<file path="config.mk">
export PLATFORM = asap7
export DESIGN_NAME = alu_seq
export DESIGN_NICKNAME = d
export VERILOG_FILES = /design/src/rtl/alu_seq.sv
export SDC_FILE = /design/constraint.sdc
export NUM_CORES = 1
export LEC_CHECK = 0
export ABC_CLOCK_PERIOD_IN_PS = 510
export BUFFER_PORTS_ARGS = -buffer_cell BUFx2_ASAP7_75t_R
export CAP_MARGIN = 20
export CORE_MARGIN = 1.2
export CORE_UTILIZATION = 35
export CORNER = TC
export DETAILED_ROUTE_END_ITERATION = 10
export RECOVER_POWER = 100
export SLEW_MARGIN = 5
export SYNTH_ARGS = -nofsm -noshare
export SYNTH_HDL_FRONTEND = slang
export SYNTH_SLANG_ARGS = --single-unit
</file>
<file path="constraint.sdc">
# times in ps, capacitances in fF
create_clock -name clk -period 510 [get_ports clk]
set_input_delay 76.5 -clock clk [delete_from_list [all_inputs] [get_ports clk]]
set_output_delay 76.5 -clock clk [all_outputs]
set_load 2 [all_outputs]
</file>
<file path="src/rtl/alu_seq.sv">
// alu_seq: registered W-bit ALU with a valid/ready handshake on both sides.
// One op is executed per accepted transaction. Result and flags are held in
// registers until the consumer takes them. An optional iterative unsigned
// multiplier can be added.
//
// Build option: define ALU_SEQ_MUL_EN to enable the W-cycle shift-add multiply
// (op 1000). When it is undefined, op 1000 is treated as an illegal op and
// r_hi is always 0.
//
// Ports:
//   clk, reset            clock; asynchronous active-high reset
//   in_valid / in_ready   input handshake; a, b, c_in and op are captured on accept
//   out_valid / out_ready output handshake; r, r_hi and the flags are valid
//                         while out_valid is high
//   r, r_hi               result, and the high half of the MUL product
//   zero, c_out, sign, ovf  registered result flags
module alu_seq #(
  parameter int unsigned W = 4
) (
  input  logic         clk,
  input  logic         reset,
  input  logic         in_valid,
  output logic         in_ready,
  input  logic [W-1:0] a,
  input  logic [W-1:0] b,
  input  logic         c_in,
  input  logic [3:0]   op,
  output logic         out_valid,
  input  logic         out_ready,
  output logic [W-1:0] r,
  output logic [W-1:0] r_hi,
  output logic         zero,
  output logic         c_out,
  output logic         sign,
  output logic         ovf
);

  localparam logic [3:0] OP_ADD = 4'h0;
  localparam logic [3:0] OP_SUB = 4'h1;
  localparam logic [3:0] OP_INC = 4'h2;
  localparam logic [3:0] OP_NEG = 4'h3;
  localparam logic [3:0] OP_AND = 4'h4;
  localparam logic [3:0] OP_OR  = 4'h5;
  localparam logic [3:0] OP_XOR = 4'h6;
  localparam logic [3:0] OP_NOT = 4'h7;

`ifdef ALU_SEQ_MUL_EN
  localparam logic [3:0]  OP_MUL = 4'h8;
  localparam int unsigned CW     = $clog2(W);
  localparam int unsigned W2     = 2 * W;

  typedef enum logic [1:0] {
    S_IDLE = 2'd0,
    S_BUSY = 2'd1,
    S_DONE = 2'd2
  } state_t;
`else
  typedef enum logic [1:0] {
    S_IDLE = 2'd0,
    S_DONE = 2'd2
  } state_t;
`endif

  state_t r_state;
  state_t w_state_nxt;
  state_t w_accept_state;

  logic         w_accept;
  logic         w_start_mul;
  logic [W-1:0] w_x;
  logic [W-1:0] w_y;
  logic         w_ci;
  logic         w_arith;
  logic [W:0]   w_sum;
  logic [W-1:0] w_res;
  logic         w_c;
  logic         w_ovf;

  // Handshake: can take a new op when idle, or when the held result leaves this cycle.
  assign in_ready  = !reset && ((r_state == S_IDLE) || ((r_state == S_DONE) && out_ready));
  assign w_accept  = in_valid && in_ready;
  assign out_valid = (r_state == S_DONE);

`ifdef ALU_SEQ_MUL_EN
  assign w_start_mul = (op == OP_MUL);
`else
  assign w_start_mul = 1'b0;
`endif

  // Single-cycle ALU: all arithmetic ops share one adder x + y + ci.
  always_comb begin
    w_x     = '0;
    w_y     = '0;
    w_ci    = 1'b0;
    w_arith = 1'b0;
    w_res   = '0;
    case (op)
      OP_ADD: begin w_x = a;  w_y = b;  w_ci = c_in; w_arith = 1'b1; end
      OP_SUB: begin w_x = a;  w_y = ~b; w_ci = 1'b1; w_arith = 1'b1; end
      OP_INC: begin w_x = a;  w_y = '0; w_ci = 1'b1; w_arith = 1'b1; end
      OP_NEG: begin w_x = '0; w_y = ~b; w_ci = 1'b1; w_arith = 1'b1; end
      OP_AND: w_res = a & b;
      OP_OR:  w_res = a | b;
      OP_XOR: w_res = a ^ b;
      OP_NOT: w_res = ~a;
      default: w_res = '0;
    endcase
    if (w_arith) begin
      w_res = w_sum[W-1:0];
    end
  end

  assign w_sum = {1'b0, w_x} + {1'b0, w_y} + {{W{1'b0}}, w_ci};
  assign w_c   = w_arith && w_sum[W];
  // Signed overflow: adder inputs agree in sign but the result does not.
  assign w_ovf = w_arith && (w_x[W-1] == w_y[W-1]) && (w_sum[W-1] != w_x[W-1]);

`ifdef ALU_SEQ_MUL_EN
  logic [W2-1:0] r_prod;
  logic [W-1:0]  r_mcand;
  logic [CW-1:0] r_cnt;
  logic [W:0]    w_madd;
  logic [W2-1:0] w_prod_nxt;

  // Shift-add step: the low half holds the remaining multiplier bits, and the
  // high half accumulates partial products. Shift right once per step.
  assign w_madd     = {1'b0, r_prod[W2-1:W]} + (r_prod[0] ? {1'b0, r_mcand} : {(W+1){1'b0}});
  assign w_prod_nxt = {w_madd, r_prod[W-1:1]};
`endif

  // State register.
  always_ff @(posedge clk or posedge reset) begin
    if (reset) begin
      r_state <= S_IDLE;
    end else begin
      r_state <= w_state_nxt;
    end
  end

  // Next-state logic.
  always_comb begin
    w_state_nxt    = r_state;
`ifdef ALU_SEQ_MUL_EN
    w_accept_state = w_start_mul ? S_BUSY : S_DONE;
`else
    w_accept_state = S_DONE;
`endif
    case (r_state)
      S_IDLE: begin
        if (w_accept) w_state_nxt = w_accept_state;
      end
`ifdef ALU_SEQ_MUL_EN
      S_BUSY: begin
        if (r_cnt == '0) w_state_nxt = S_DONE;
      end
`endif
      S_DONE: begin
        if (w_accept)       w_state_nxt = w_accept_state;
        else if (out_ready) w_state_nxt = S_IDLE;
      end
      default: w_state_nxt = S_IDLE;
    endcase
  end

  // Result and flag registers. They load only when a result completes.
  always_ff @(posedge clk or posedge reset) begin
    if (reset) begin
      r     <= '0;
      r_hi  <= '0;
      zero  <= 1'b0;
      c_out <= 1'b0;
      sign  <= 1'b0;
      ovf   <= 1'b0;
`ifdef ALU_SEQ_MUL_EN
      r_prod  <= '0;
      r_mcand <= '0;
      r_cnt   <= '0;
`endif
    end else begin
      if (w_accept && !w_start_mul) begin
        r     <= w_res;
        r_hi  <= '0;
        zero  <= (w_res == '0);
        c_out <= w_c;
        sign  <= w_res[W-1];
        ovf   <= w_ovf;
      end
`ifdef ALU_SEQ_MUL_EN
      if (w_accept && w_start_mul) begin
        r_prod  <= {{W{1'b0}}, b};
        r_mcand <= a;
        r_cnt   <= CW'(W - 1);
      end else if (r_state == S_BUSY) begin
        r_prod <= w_prod_nxt;
        r_cnt  <= r_cnt - 1'b1;
        if (r_cnt == '0) begin
          r     <= w_prod_nxt[W-1:0];
          r_hi  <= w_prod_nxt[W2-1:W];
          zero  <= (w_prod_nxt == '0);
          c_out <= 1'b0;
          sign  <= w_prod_nxt[W-1];
          ovf   <= (w_prod_nxt[W2-1:W] != '0);
        end
      end
`endif
    end
  end

endmodule

</file>
# Yosys cells after proc, flatten, opt, wreduce, memory -nomap -nowiden

Cells that the tools add are included.

Output and inout bits: 14
Register bits: 10
Word-level logic and storage cells: 51

Add/subtract/negate cells: 2
Reductions and logical operators: 16
Equal/unequal tests: 12
Multiplexer cells: 10
Bitwise operators: 5

Operators by type and width:

| operator                                                         | number |
|---|---|
| 4-bit by 3-bit == test with 1-bit output (second input constant) | 4 |
| 4-bit case mux with 4 select lines                               | 1 |
| 4-bit by 2-bit == test with 1-bit output (second input constant) | 2 |
| 4-bit logical NOT                                                | 2 |
| 4-bit two-way mux                                                | 2 |
| 4-bit inverter                                                   | 2 |
| 4-bit case mux with 2 select lines                               | 1 |
| 1-bit logical AND                                                | 6 |
| 2-bit two-way mux                                                | 3 |
| 3-bit OR reduction                                               | 2 |
| 4-bit by 4-bit adder with 5-bit output                           | 1 |
| 5-bit by 1-bit adder with 5-bit output                           | 1 |
| 4-bit bitwise AND                                                | 1 |
| 4-bit by 1-bit == test with 1-bit output (second input constant) | 1 |
| 4-bit OR                                                         | 1 |
| 2-bit case mux with 2 select lines                               | 1 |
| 4-bit OR reduction                                               | 1 |
| 4-bit bitwise XOR                                                | 1 |
| 3-bit by 1-bit != test with 1-bit output (second input constant) | 1 |
| 2-bit == test (second input constant)                            | 1 |
| 2-bit logical NOT                                                | 1 |
| 2-bit != test (second input constant)                            | 1 |
| 1-bit case mux with 2 select lines                               | 1 |
| 2-bit AND reduction                                              | 1 |
| 6 further kinds                                                  | 6 |

# Depth between registers and ports, before layout

Gate-level depths: netlist (run 1).

Depth in word-level cells: 7
Mapped depth: 13

# Worst setup path after synthesis (run 1)

OpenSTA, ideal clock, no wires.

Path kind: in2reg
From: input port op[0]
To: register zero
Arrival time: 436.0 ps
Setup slack: 51.9 ps
Stages on the path: 13
Data required time: 487.9 ps
Path through: BUFx6f > BUFx3 > NAND2x1 > AO21x1 > FAx1 > INVx1 > AO221x1 > AO21x1 > NAND3x1 > FAx1 > AND5x1 > AND3x1 > AO32x1

Word-level cells in the longest chain between the ends: 7
Elaborated cells on any way between the ends: 21

RTL lines:

| element                                                                        | line | source |
|---|---|---|
| start: declaration                                                             | 27   | `input logic [3:0] op,` |
| 4-bit by 2-bit == test with 1-bit output (tied with other cells)               | 97   | `case (op)` |
| 2-bit OR reduction (no line) / 3-bit OR reduction (equally long branches)      | --   |  |
| 4-bit case mux with 2 select lines / 4-bit two-way mux (equally long branches) | 97   |  |
| 4-bit by 4-bit adder with 5-bit output                                         | 113  | `assign w_sum = {1'b0, w_x} + {1'b0, w_y} + {{W{1'b0}}, w_ci};` |
| 5-bit by 1-bit adder with 5-bit output                                         | 113  |  |
| 4-bit two-way mux *                                                            | 108  | `if (w_arith) begin` |
| 4-bit logical NOT *                                                            | 183  | `zero <= (w_res == '0);` |
| end signal: assignment                                                         | 183  |  |
| end: declaration                                                               | 32   | `output logic zero,` |

Mark *: on every way between the ends. The rest lies on a longest branch, timed or not.
A chain may end at the register's enable or synchronous reset.

# Worst setup path in the final report (run 1)

Same ends and word-level chain as after synthesis.

==> results of run 1 <==
worst max-delay path: stages:
cell and delay (ps):
BUFx2 23, NOR2x1 25, NAND2x1 12, AO21x1 27
FAx1 43, INVx1 26, AO221x1 34, AO21x1 30
NAND3x1 21, FAx1 41, AND5x1 46, AND3x1 27
AO32x1 24
sequential cells by signal, indices dropped and copies added (netlist names):
signal,cells
c_out,1
ovf,1
r,4
r_state,1
zero,1
metrics by stage:
step / cells / setup WS, ps / total power (µW) / area, µm² / hold WS, ps
2_1_floorplan: 133 / 51.9 / 42.4 / 14.1 / 56.1
3_3_place_gp: 196 / 34.1 / 50.3 / 16.6 / 58.5
3_5_place_dp: 196 / 27.7 / 50.5 / 16.6 / 58.4
4_1_cts: 199 / 69.4 / 62.3 / 16.8 / 55.3
5_1_grt: 199 / 54.9 / 64.7 / 16.8 / 55.6
6_report: 199 / 71.0 / 61.7 / 16.8 / 55.6
cell usage in the layout, fill, tap and decap left out, types with 2 or more instances in the layout:
master | netlist | layout
AND2x2 | 3 | 3
AND3x1 | 3 | 3
AND4x1 | 4 | 4
AO21x1 | 9 | 9
AOI21x1 | 6 | 6
BUFx2 | 6 | 29
BUFx3 | 1 | 2
DFFASRHQNx1 | 8 | 8
FAx1 | 3 | 3
INVx1 | 20 | 20
MAJx2 | 3 | 3
NAND2x1 | 17 | 17
NOR2x1 | 5 | 5
OA211x2 | 3 | 3
OA21x2 | 4 | 4
OR2x2 | 5 | 5
OR3x1 | 6 | 6
OR4x1 | 2 | 2
TIEHIx1 | 1 | 8
TIELOx1 | 1 | 4
area by class of cell:
| cell class | instances | area (µm²) | share of cell area [%] |
|---|---|---|---|
| Sequential cell | 8 | 3.03 | 18.0 |
| Tap cell | 44 | 1.28 | 7.63 |
| Tie cell | 12 | 0.525 | 3.12 |
| Timing Repair Buffer | 28 | 2.07 | 12.3 |
| Inverter | 20 | 0.875 | 5.20 |
| Clock buffer | 3 | 0.219 | 1.30 |
| Multi-Input combinational cell | 84 | 8.82 | 52.4 |
per-layer routing:
layer | wire length [µm] | vias to the layer above | GRT usage (%)
M7 | 0 | - | 0
M6 | 0 | 0 | 0
M5 | 8 | 0 | 1.80
M4 | 22 | 12 | 1.89
M3 | 121 | 44 | 9.14
M2 | 105 | 539 | 9.85
M1 | - | 448 | -
how the worst min path moves through the flow:
stage / from / endpoint / slack, ps / depth (start not counted)
floorplan: r[2]$_DFFE_PP0P_ / r[2]$_DFFE_PP0P_ / 56 / 1
global placement: r[2]$_DFFE_PP0P_ / r[2]$_DFFE_PP0P_ / 58 / 1
detailed placement: r[2]$_DFFE_PP0P_ / r[2]$_DFFE_PP0P_ / 58 / 1
CTS: reset / r_state[1]$_DFFE_PP0P_ / 55 / 2
global route: reset / r_state[1]$_DFFE_PP0P_ / 56 / 2
finish: reset / r_state[1]$_DFFE_PP0P_ / 56 / 2
logic make-up after synthesis:
logic type                 after synthesis  synth area share (%)
other                                    2                 0.642
and+or+nand+nor                         49                  33.4
buffers and inverters                   29                  12.4
DFF                                      8                  22.2
xor gates and xnor gates                 2                  2.46
adders and majority gates                6                  7.38
AOI/OAI and AO/OA                       27                  21.5
power by group:
group | internal (µW) | switching [µW] | total, µW
registers | 19.2 | 1.49 | 20.7
clock network | 6.00 | 5.78 | 11.8
logic | 13.0 | 16.2 | 29.2
==> flow_metrics.py, run 1 <==
metrics = {
    "outcome": {
        "status": "finished, final reports clean",
    },
    "drt": {
        "routed_wl_um": 258,
        "via_count": 1043,
        "dr.pass1.iters": 2,
        "ant_nets": 0,
        "avgRoutedWirePerCell_um": 1.30,
        "drcViolationCount": 0,
        "drt_iter0_drc": 2,
        "vias_per_cell": 5.24,
    },
    "floorplan": {
        "die_w_um": 8.64,
        "ios": 31,
        "fp.dieArea_um2": 74.6,
        "initial_core_util_pct": 37.3,
        "coreArea_um2": 36.6,
        "fp.dieH_um": 8.64,
        "fp-row-count": 22,
    },
    "synth": {
        "ys.flop_type": "DFFASRHQNx1",
        "yosysMostFrequentCell": "INVx1",
        "synth.distinct_cells": 32,
        "synth_area_leader_cell": "DFFASRHQNx1",
        "synth_area_um2": 13.6,
        "syn_inst": 123,
        "synthArstFlopShare_pct": 100,
        "synth_top_area_share_pct": 22.2,
        "synth_area_leaders": "DFFASRHQNx1, NAND2x1, INVx1",
        "synth_common_cells": "INVx1, NAND2x1, AO21x1",
        "seq_area_frac_synth_pct": 22.2,
        "yosys_warnings": 1,
        "synth_seq_cells": 8,
        "syn_area_per_cell_um2": 0.111,
    },
    "cts": {
        "cts_hold_buf": 0,
        "cts_setup_buffers": 0,
        "insertion_delay_ps": 37,
        "cts_tree": "built",
        "cts-root-buf": "BUFx2",
        "cts_resized": 0,
        "clock_path_buffers": 2,
        "clk_pin_slew_ps": 15,
        "cts_buffers": 3,
        "cts_htree_levels": 1,
        "cts_sinks": 8,
    },
    "final_layout": {
        "syn_to_final_growth_pct": 23.4,
        "drive_gt1_share_pct": 34.2,
        "final_core_util_pct": 46.0,
        "fill_cells": 220,
        "antenna_cells": 0,
        "finalNetCount": 177,
    },
    "placed_design": {
        "dp_hpwl_um": 233,
        "io_buffers": 26,
        "globalplace.congestion": 0.504,
    },
    "worst_setup_path": {
        "cp-endpoint": "zero$_DFFE_PP0P_",
        "rr_endpoint": "zero$_DFFE_PP0P_",
        "cp.required_ps": 528,
        "end_kind": "flop",
        "rrSetupSlack_ps": 260,
        "critical_path.startpoint": "op[0]",
        "r2r_cells": 6,
        "startpoint_type": "input pin",
        "arrival_ps": 457,
        "crit_type": "in2reg",
        "worst-path-max-fanout": 6,
        "r2r_start": "r_state[1]$_DFFE_PP0P_",
    },
    "power": {
        "leakage_uw": 0.0117,
        "powerDensity_mw_per_mm2": 3670,
        "vdd_ir_drop_max_mv": 0.693,
    },
    "sta": {
        "drv_slew": 0,
        "max_freq_mhz": 2280,
        "post-route-min-period_ps": 439,
        "period_share_pct": 86.1,
        "hold_viol": 0,
        "tightest_slew_ps": 71.3,
        "setup_violations": 0,
        "tns_ps": 0,
        "rsz0062_at_grt": "false",
        "slew-limit-headroom_pct": 77.7,
        "fin_skew_ps": 1.87,
    },
    "global_route": {
        "grt-ovfl-total": 0,
        "grt_max_degree": 13,
        "grt_pass1_vias": 1087,
        "grt_pass1_wl_um": 465,
        "track_usage_pct": 4.66,
    },
    "hold_path": {
        "hold_class": "in2async",
    },
    "job": {
        "maxCapViolCount": 0,
    },
}
No activity file was read; power rests on OpenSTA's default activity.
==> run 2: changes to the inputs <==
--- a/config.mk
+++ b/config.mk
@@ -6,7 +6,7 @@
 export NUM_CORES = 1
 export LEC_CHECK = 0
 export ABC_CLOCK_PERIOD_IN_PS = 510
-export BUFFER_PORTS_ARGS = -buffer_cell BUFx2_ASAP7_75t_R
+export BUFFER_PORTS_ARGS = -buffer_cell BUFx4_ASAP7_75t_R
 export CAP_MARGIN = 20
 export CORE_MARGIN = 1.2
 export CORE_UTILIZATION = 35
==> constraint.sdc (replaced) <==
# times in ps, capacitances in fF
create_clock -name clk -period 510 [get_ports clk]
set_input_delay 25.5 -clock clk [delete_from_list [all_inputs] [get_ports clk]]
set_output_delay 25.5 -clock clk [all_outputs]
set_load 2 [all_outputs]
==> run 2 against run 1 <==
Critical path depth stayed put. Sequential cell count stayed put. Sequential share of layout area is 0.57 points lower. Hold slack worse by 45 ps. Via count is 5.0% higher. Clock-buffer cell count stayed put. First-iteration DRC count grew to 3.0 times the previous value. Largest power group unchanged. Global-route usage is 0.18 points higher. Largest cell class unchanged. Power is 5.4% higher. Final cell count is 1.0% lower. Wire length is 5.0% higher. Non-clock buffer count is 2 lower.
==> flow_metrics.py, run 2 (synthesized netlist as in run 1, its figures left out) <==
metrics = {
    "outcome": {
        "status": "finished, final reports clean",
    },
    "drt": {
        "vias_per_cell": 5.56,
        "routed_wl_um": 271,
        "dr.pass1.iters": 3,
        "avgRoutedWirePerCell_um": 1.38,
        "wl_m3_um": 134,
        "drt_iter0_drc": 6,
        "drt-m2-wl_um": 97,
        "via_count": 1095,
        "dr_wl_m4_um": 32,
        "ant_nets": 0,
        "drcViolationCount": 0,
    },
    "worst_setup_path": {
        "critical_path.startpoint": "op[0]",
        "cp.required_ps": 528,
        "r2r_start": "r_state[1]$_DFFE_PP0P_",
        "crit_family": "simple AND/OR/NAND/NOR gates",
        "arrival_ps": 430,
        "slowest_stage": "AND5x1",
        "end_kind": "flop",
        "startpoint_type": "input pin",
        "crit_type": "in2reg",
        "worstPathCellList": "BUFx2 > NOR2x1 > NAND2x1 > AO21x1 > FAx1 > INVx1 > AO221x1 > AO21x1 > NAND3x1 > FAx1 > AND5x1 > AND3x1 > AO32x1",
        "crit_buf_inv": 2,
        "cpPeakStageDelay_ps": 46,
        "worst-path-max-fanout": 17,
    },
    "placed_design": {
        "io_buffers": 26,
        "globalplace.congestion": 0.506,
        "dp_cells": 194,
        "dp_hpwl_um": 239,
        "dpl_cell_area_um2": 17.2,
    },
    "cts": {
        "cts-root-buf": "BUFx2",
        "cts_sinks": 8,
        "cts_tree": "built",
        "clk_pin_slew_ps": 16,
        "cts_setup_buffers": 0,
        "cts_hold_buf": 0,
        "insertion_delay_ps": 37,
        "clock_path_buffers": 2,
        "cts_resized": 0,
        "cts_buffers": 3,
        "cts_htree_levels": 1,
    },
    "final_layout": {
        "largest_reg_flops": 4,
        "fill_cells": 202,
        "final_cells": 197,
        "finalNetCount": 175,
        "syn_to_final_growth_pct": 27.5,
        "layout_common_cells": "BUFx4, INVx1, NAND2x1",
        "fin_area_um2": 17.4,
        "drive_gt1_share_pct": 33.3,
        "antenna_cells": 0,
        "regMostFlops": "r",
        "final_common_cell": "BUFx4",
    },
    "global_route": {
        "grt-ovfl-total": 0,
        "grt_pass1_wl_um": 479,
        "grt_max_degree": 18,
        "track_usage_pct": 4.84,
        "grt_pass1_vias": 1118,
    },
    "floorplan": {
        "ios": 31,
        "fp.dieArea_um2": 74.6,
        "fp-row-count": 22,
        "initial_core_util_pct": 37.3,
        "die_w_um": 8.64,
        "fp.dieH_um": 8.64,
        "coreArea_um2": 36.6,
    },
    "sta": {
        "post-route-min-period_ps": 411,
        "whs_ps": 10.1,
        "setup_violations": 0,
        "drv_slew": 0,
        "period_share_pct": 80.7,
        "rsz0062_at_grt": "false",
        "fin_skew_ps": 1.95,
        "tns_ps": 0,
        "tightest_slew_ps": 71.7,
        "slew-limit-headroom_pct": 77.6,
        "max_freq_mhz": 2430,
        "hold_viol": 0,
    },
    "power": {
        "powerDensity_mw_per_mm2": 3740,
        "vdd_ir_drop_max_mv": 0.655,
        "leakage_uw": 0.0128,
    },
    "hold_path": {
        "hold_class": "in2async",
    },
    "job": {
        "maxCapViolCount": 0,
    },
}
[run 2: cell types whose count changed in the layout (fill, tap and decap cells not counted), sizes merged]
cell / change
BUF: -2
[run 2: path summary, 6_finish.rpt]
check                                         endpoint  slack, ps  cells past startpoint
worst min-delay path            r_state[1]$_DFFE_PP0P_         10                      2
max in group asynchronous              ovf$_DFFE_PP0P_        481                      2
worst min register to register        r[2]$_DFFE_PP0P_         58                      1
worst max-delay path                  zero$_DFFE_PP0P_         99                     13
worst max register to register        zero$_DFFE_PP0P_        258                      6
min in group clk                r_state[1]$_DFFE_PP0P_         18                      2
[run 2: power breakdown]
| group | internal [µW] | switching, µW | total (µW) |
|---|---|---|---|
| Sequential | 19.1 | 1.45 | 20.6 |
| Combinational | 16.2 | 16.1 | 32.3 |
| Clock | 6.01 | 6.11 | 12.1 |
| Total | 41.4 | 23.6 | 65.0 |
[run 2: worst reg2reg max path: cells and delay by family (launching register included)]
family / cells / stage delay (ps)
simple gates: 5 / 148
compound gates: 1 / 24
flops: 1 / 62
[run 2: area by class of cell]
cell class | count | area, µm² | share of cell area, %
clock buffers | 3 | 0.219 | 1.26
inverters | 20 | 0.875 | 5.03
multi-input cells | 84 | 8.82 | 50.8
flip-flops and latches | 8 | 3.03 | 17.4
well taps | 44 | 1.28 | 7.38
tie cells | 12 | 0.525 | 3.02
repair buffers | 26 | 2.62 | 15.1
[run 2: layer usage]
| layer | global-route usage, % | share of wire [%] | up-vias |
|---|---|---|---|
| M2 | 9.22 | 36 | 580 |
| M1 | - | - | 445 |
| M6 | 0 | 0 | 0 |
| M4 | 2.81 | 12 | 13 |
| M3 | 10.1 | 49 | 57 |
| M7 | 0 | 0 | - |
| M5 | 1.41 | 2.2 | 0 |
[run 2: metrics by stage]
stage	worst slack [ps]	utilization [%]	total power [µW]
after floorplan	103	-	42.4
after global placement	70.7	47.0	53.5
after detailed placement	62.8	47.0	53.7
after CTS	105	47.6	65.9
after global routing	79.4	47.5	68.6
final	98.6	47.5	65.0
==> run 3: changes to the inputs <==
--- a/config.mk
+++ b/config.mk
@@ -5,7 +5,7 @@
 export SDC_FILE = /design/constraint.sdc
 export NUM_CORES = 1
 export LEC_CHECK = 0
-export ABC_CLOCK_PERIOD_IN_PS = 510
+export ABC_CLOCK_PERIOD_IN_PS = 380
 export BUFFER_PORTS_ARGS = -buffer_cell BUFx4_ASAP7_75t_R
 export CAP_MARGIN = 20
 export CORE_MARGIN = 1.2
==> constraint.sdc (replaced) <==
# times in ps, capacitances in fF
create_clock -name clk -period 380 [get_ports clk]
set_input_delay 19 -clock clk [delete_from_list [all_inputs] [get_ports clk]]
set_output_delay 19 -clock clk [all_outputs]
set_load 2 [all_outputs]
==> run 3 against run 2 <==
Clock skew about the same. Final cell count increased by 8.6%. Via count increased by 1.2%. Largest power group unchanged.
==> flow_metrics.py, run 3 (synthesized netlist as in run 1, its figures left out) <==
metrics = {
    "worst_setup_path": {
        "cp.required_ps": 399,
        "cpPeakStageDelay_ps": 44,
        "startpoint_type": "input pin",
        "crit_type": "in2reg",
        "crit_top_cell": "FAx1",
        "worstPathCellList": "BUFx4 > OR2x2 > AO21x1 > FAx1 > AOI21x1 > AO221x1 > AO21x2 > NAND3x1 > FAx1 > AND5x1 > AND3x1 > AO32x1",
        "arrival_ps": 378,
        "end_kind": "flop",
        "worst-path-max-fanout": 5,
        "slowest_stage": "AND5x1",
    },
    "placed_design": {
        "io_buffers": 26,
        "dpl_cell_area_um2": 18.7,
        "globalplace.congestion": 0.508,
        "dp_hpwl_um": 247,
    },
    "drt": {
        "dr.pass1.iters": 2,
        "drcViolationCount": 0,
        "drt_iter0_drc": 10,
        "routed_wl_um": 268,
        "dr_wl_m4_um": 19,
        "via_count": 1108,
        "ant_nets": 0,
        "vias_per_cell": 5.18,
        "wl_m3_um": 132,
        "drt-m2-wl_um": 106,
        "avgRoutedWirePerCell_um": 1.25,
    },
    "cts": {
        "cts_setup_buffers": 0,
        "cts_buffers": 3,
        "cts_hold_buf": 0,
        "cts_resized": 0,
        "cts_htree_levels": 1,
        "clk_pin_slew_ps": 15,
        "insertion_delay_ps": 37,
        "clock_path_buffers": 2,
        "cts_tree": "built",
        "cts-root-buf": "BUFx2",
        "cts_sinks": 8,
    },
    "power": {
        "p_seq_share_pct": 30.6,
        "swShare_pct": 35.4,
        "netSwitchingPower_uw": 31.9,
        "comb_power_share_pct": 51.7,
        "vdd_ir_drop_max_mv": 0.873,
        "leakage_uw": 0.0150,
        "clock_power_share_pct": 17.6,
        "powerDensity_mw_per_mm2": 4780,
        "p_int_uw": 58.2,
    },
    "global_route": {
        "track_usage_pct": 4.54,
        "grt_pass1_vias": 1093,
        "grt_max_degree": 11,
        "grt-ovfl-total": 0,
        "grt_pass1_wl_um": 450,
    },
    "final_layout": {
        "layout_common_cells": "BUFx4, INVx1, NAND2x1",
        "antenna_cells": 0,
        "final_common_cell": "BUFx4",
        "regMostFlops": "r",
        "syn_to_final_growth_pct": 38.4,
        "fill_cells": 226,
        "drive_gt1_share_pct": 40.6,
        "final_core_util_pct": 51.6,
        "largest_reg_flops": 4,
        "fin_area_um2": 18.9,
        "finalNetCount": 192,
    },
    "floorplan": {
        "fp.dieArea_um2": 74.6,
        "ios": 31,
        "coreArea_um2": 36.6,
        "fp.dieH_um": 8.64,
        "die_w_um": 8.64,
        "fp-row-count": 22,
        "initial_core_util_pct": 37.3,
    },
    "job": {
        "maxCapViolCount": 0,
    },
    "sta": {
        "tightest_slew_ps": 71.6,
        "max_freq_mhz": 2780,
        "slew-limit-headroom_pct": 77.6,
        "fin_skew_ps": 1.91,
        "drv_slew": 0,
        "hold_viol": 0,
        "rsz0062_at_grt": "false",
        "period_share_pct": 94.6,
        "setup_violations": 0,
        "post-route-min-period_ps": 360,
    },
    "hold_path": {
        "hold_class": "in2async",
    },
    "outcome": {
        "status": "finished, final reports clean",
    },
}
-- run 3: cell count changes in the layout (fill, tap and decap cells not counted), sizes merged --
cell	delta
BUF	+17
-- run 3: final timing paths --
path,slack (ps),start,cells past startpoint,endpoint
hold reg to reg,58,r[3]$_DFFE_PP0P_,1,r[3]$_DFFE_PP0P_
min in group clk,12,in_valid,2,r_state[1]$_DFFE_PP0P_
max in group asynchronous,357,reset,2,r[0]$_DFFE_PP0P_
setup reg to reg,135,r_state[1]$_DFFE_PP0P_,6,zero$_DFFE_PP0P_
hold / removal,4,reset,2,r_state[1]$_DFFE_PP0P_
setup / recovery,20,op[2],12,zero$_DFFE_PP0P_
-- run 3: through the flow --
step	setup WS (ps)	hold WS, ps	instances	setup TNS [ps]	power, µW
after global routing	4.45	4.98	214	0	94.5
after CTS	18.2	4.75	214	0	91.3
after detailed placement	-22.8	46.5	211	-22.8	75.3
final	20.5	3.88	214	0	90.2
after floorplan	-11.8	16.0	133	-11.8	57.0
after global placement	-15.3	45.9	211	-15.3	75.0
-- run 3: per-layer routing --
metal	track usage [%]	part of all wire [%]	vias to the layer above
M2	8.80	40	576
M7	0	0	-
M1	-	-	478
M5	2.03	3.7	0
M4	1.30	7.1	11
M3	9.80	49	43
M6	0	0	0
-- run 3: power by group through the flow --
stage	clock network, µW	registers (µW)	logic [µW]
after floorplan	0	27.9	29.1
after global placement	0	28.0	47.0
after detailed placement	0	28.1	47.3
after CTS	16.3	27.6	47.4
after global routing	17.3	27.8	49.4
final	15.9	27.6	46.7
-- run 3: area by class of cell --
class	instances	area (µm²)	area share, %
multi-input combinational	84	8.84	46.8
timing repair buffer	43	4.10	21.7
sequential	8	3.03	16.1
tap	44	1.28	6.80
inverter	20	0.875	4.64
tie	12	0.525	2.78
clock buffer	3	0.219	1.16
-- run 3: critical path: cells and delay by family --
| family | cells | cell delay, ps |
|---|---|---|
| AO/OA/AOI/OAI | 5 | 133 |
| buffers and inverters | 1 | 25 |
| AND/OR/NAND/NOR | 4 | 114 |
| adder cells (fa/ha/maj) | 2 | 85 |
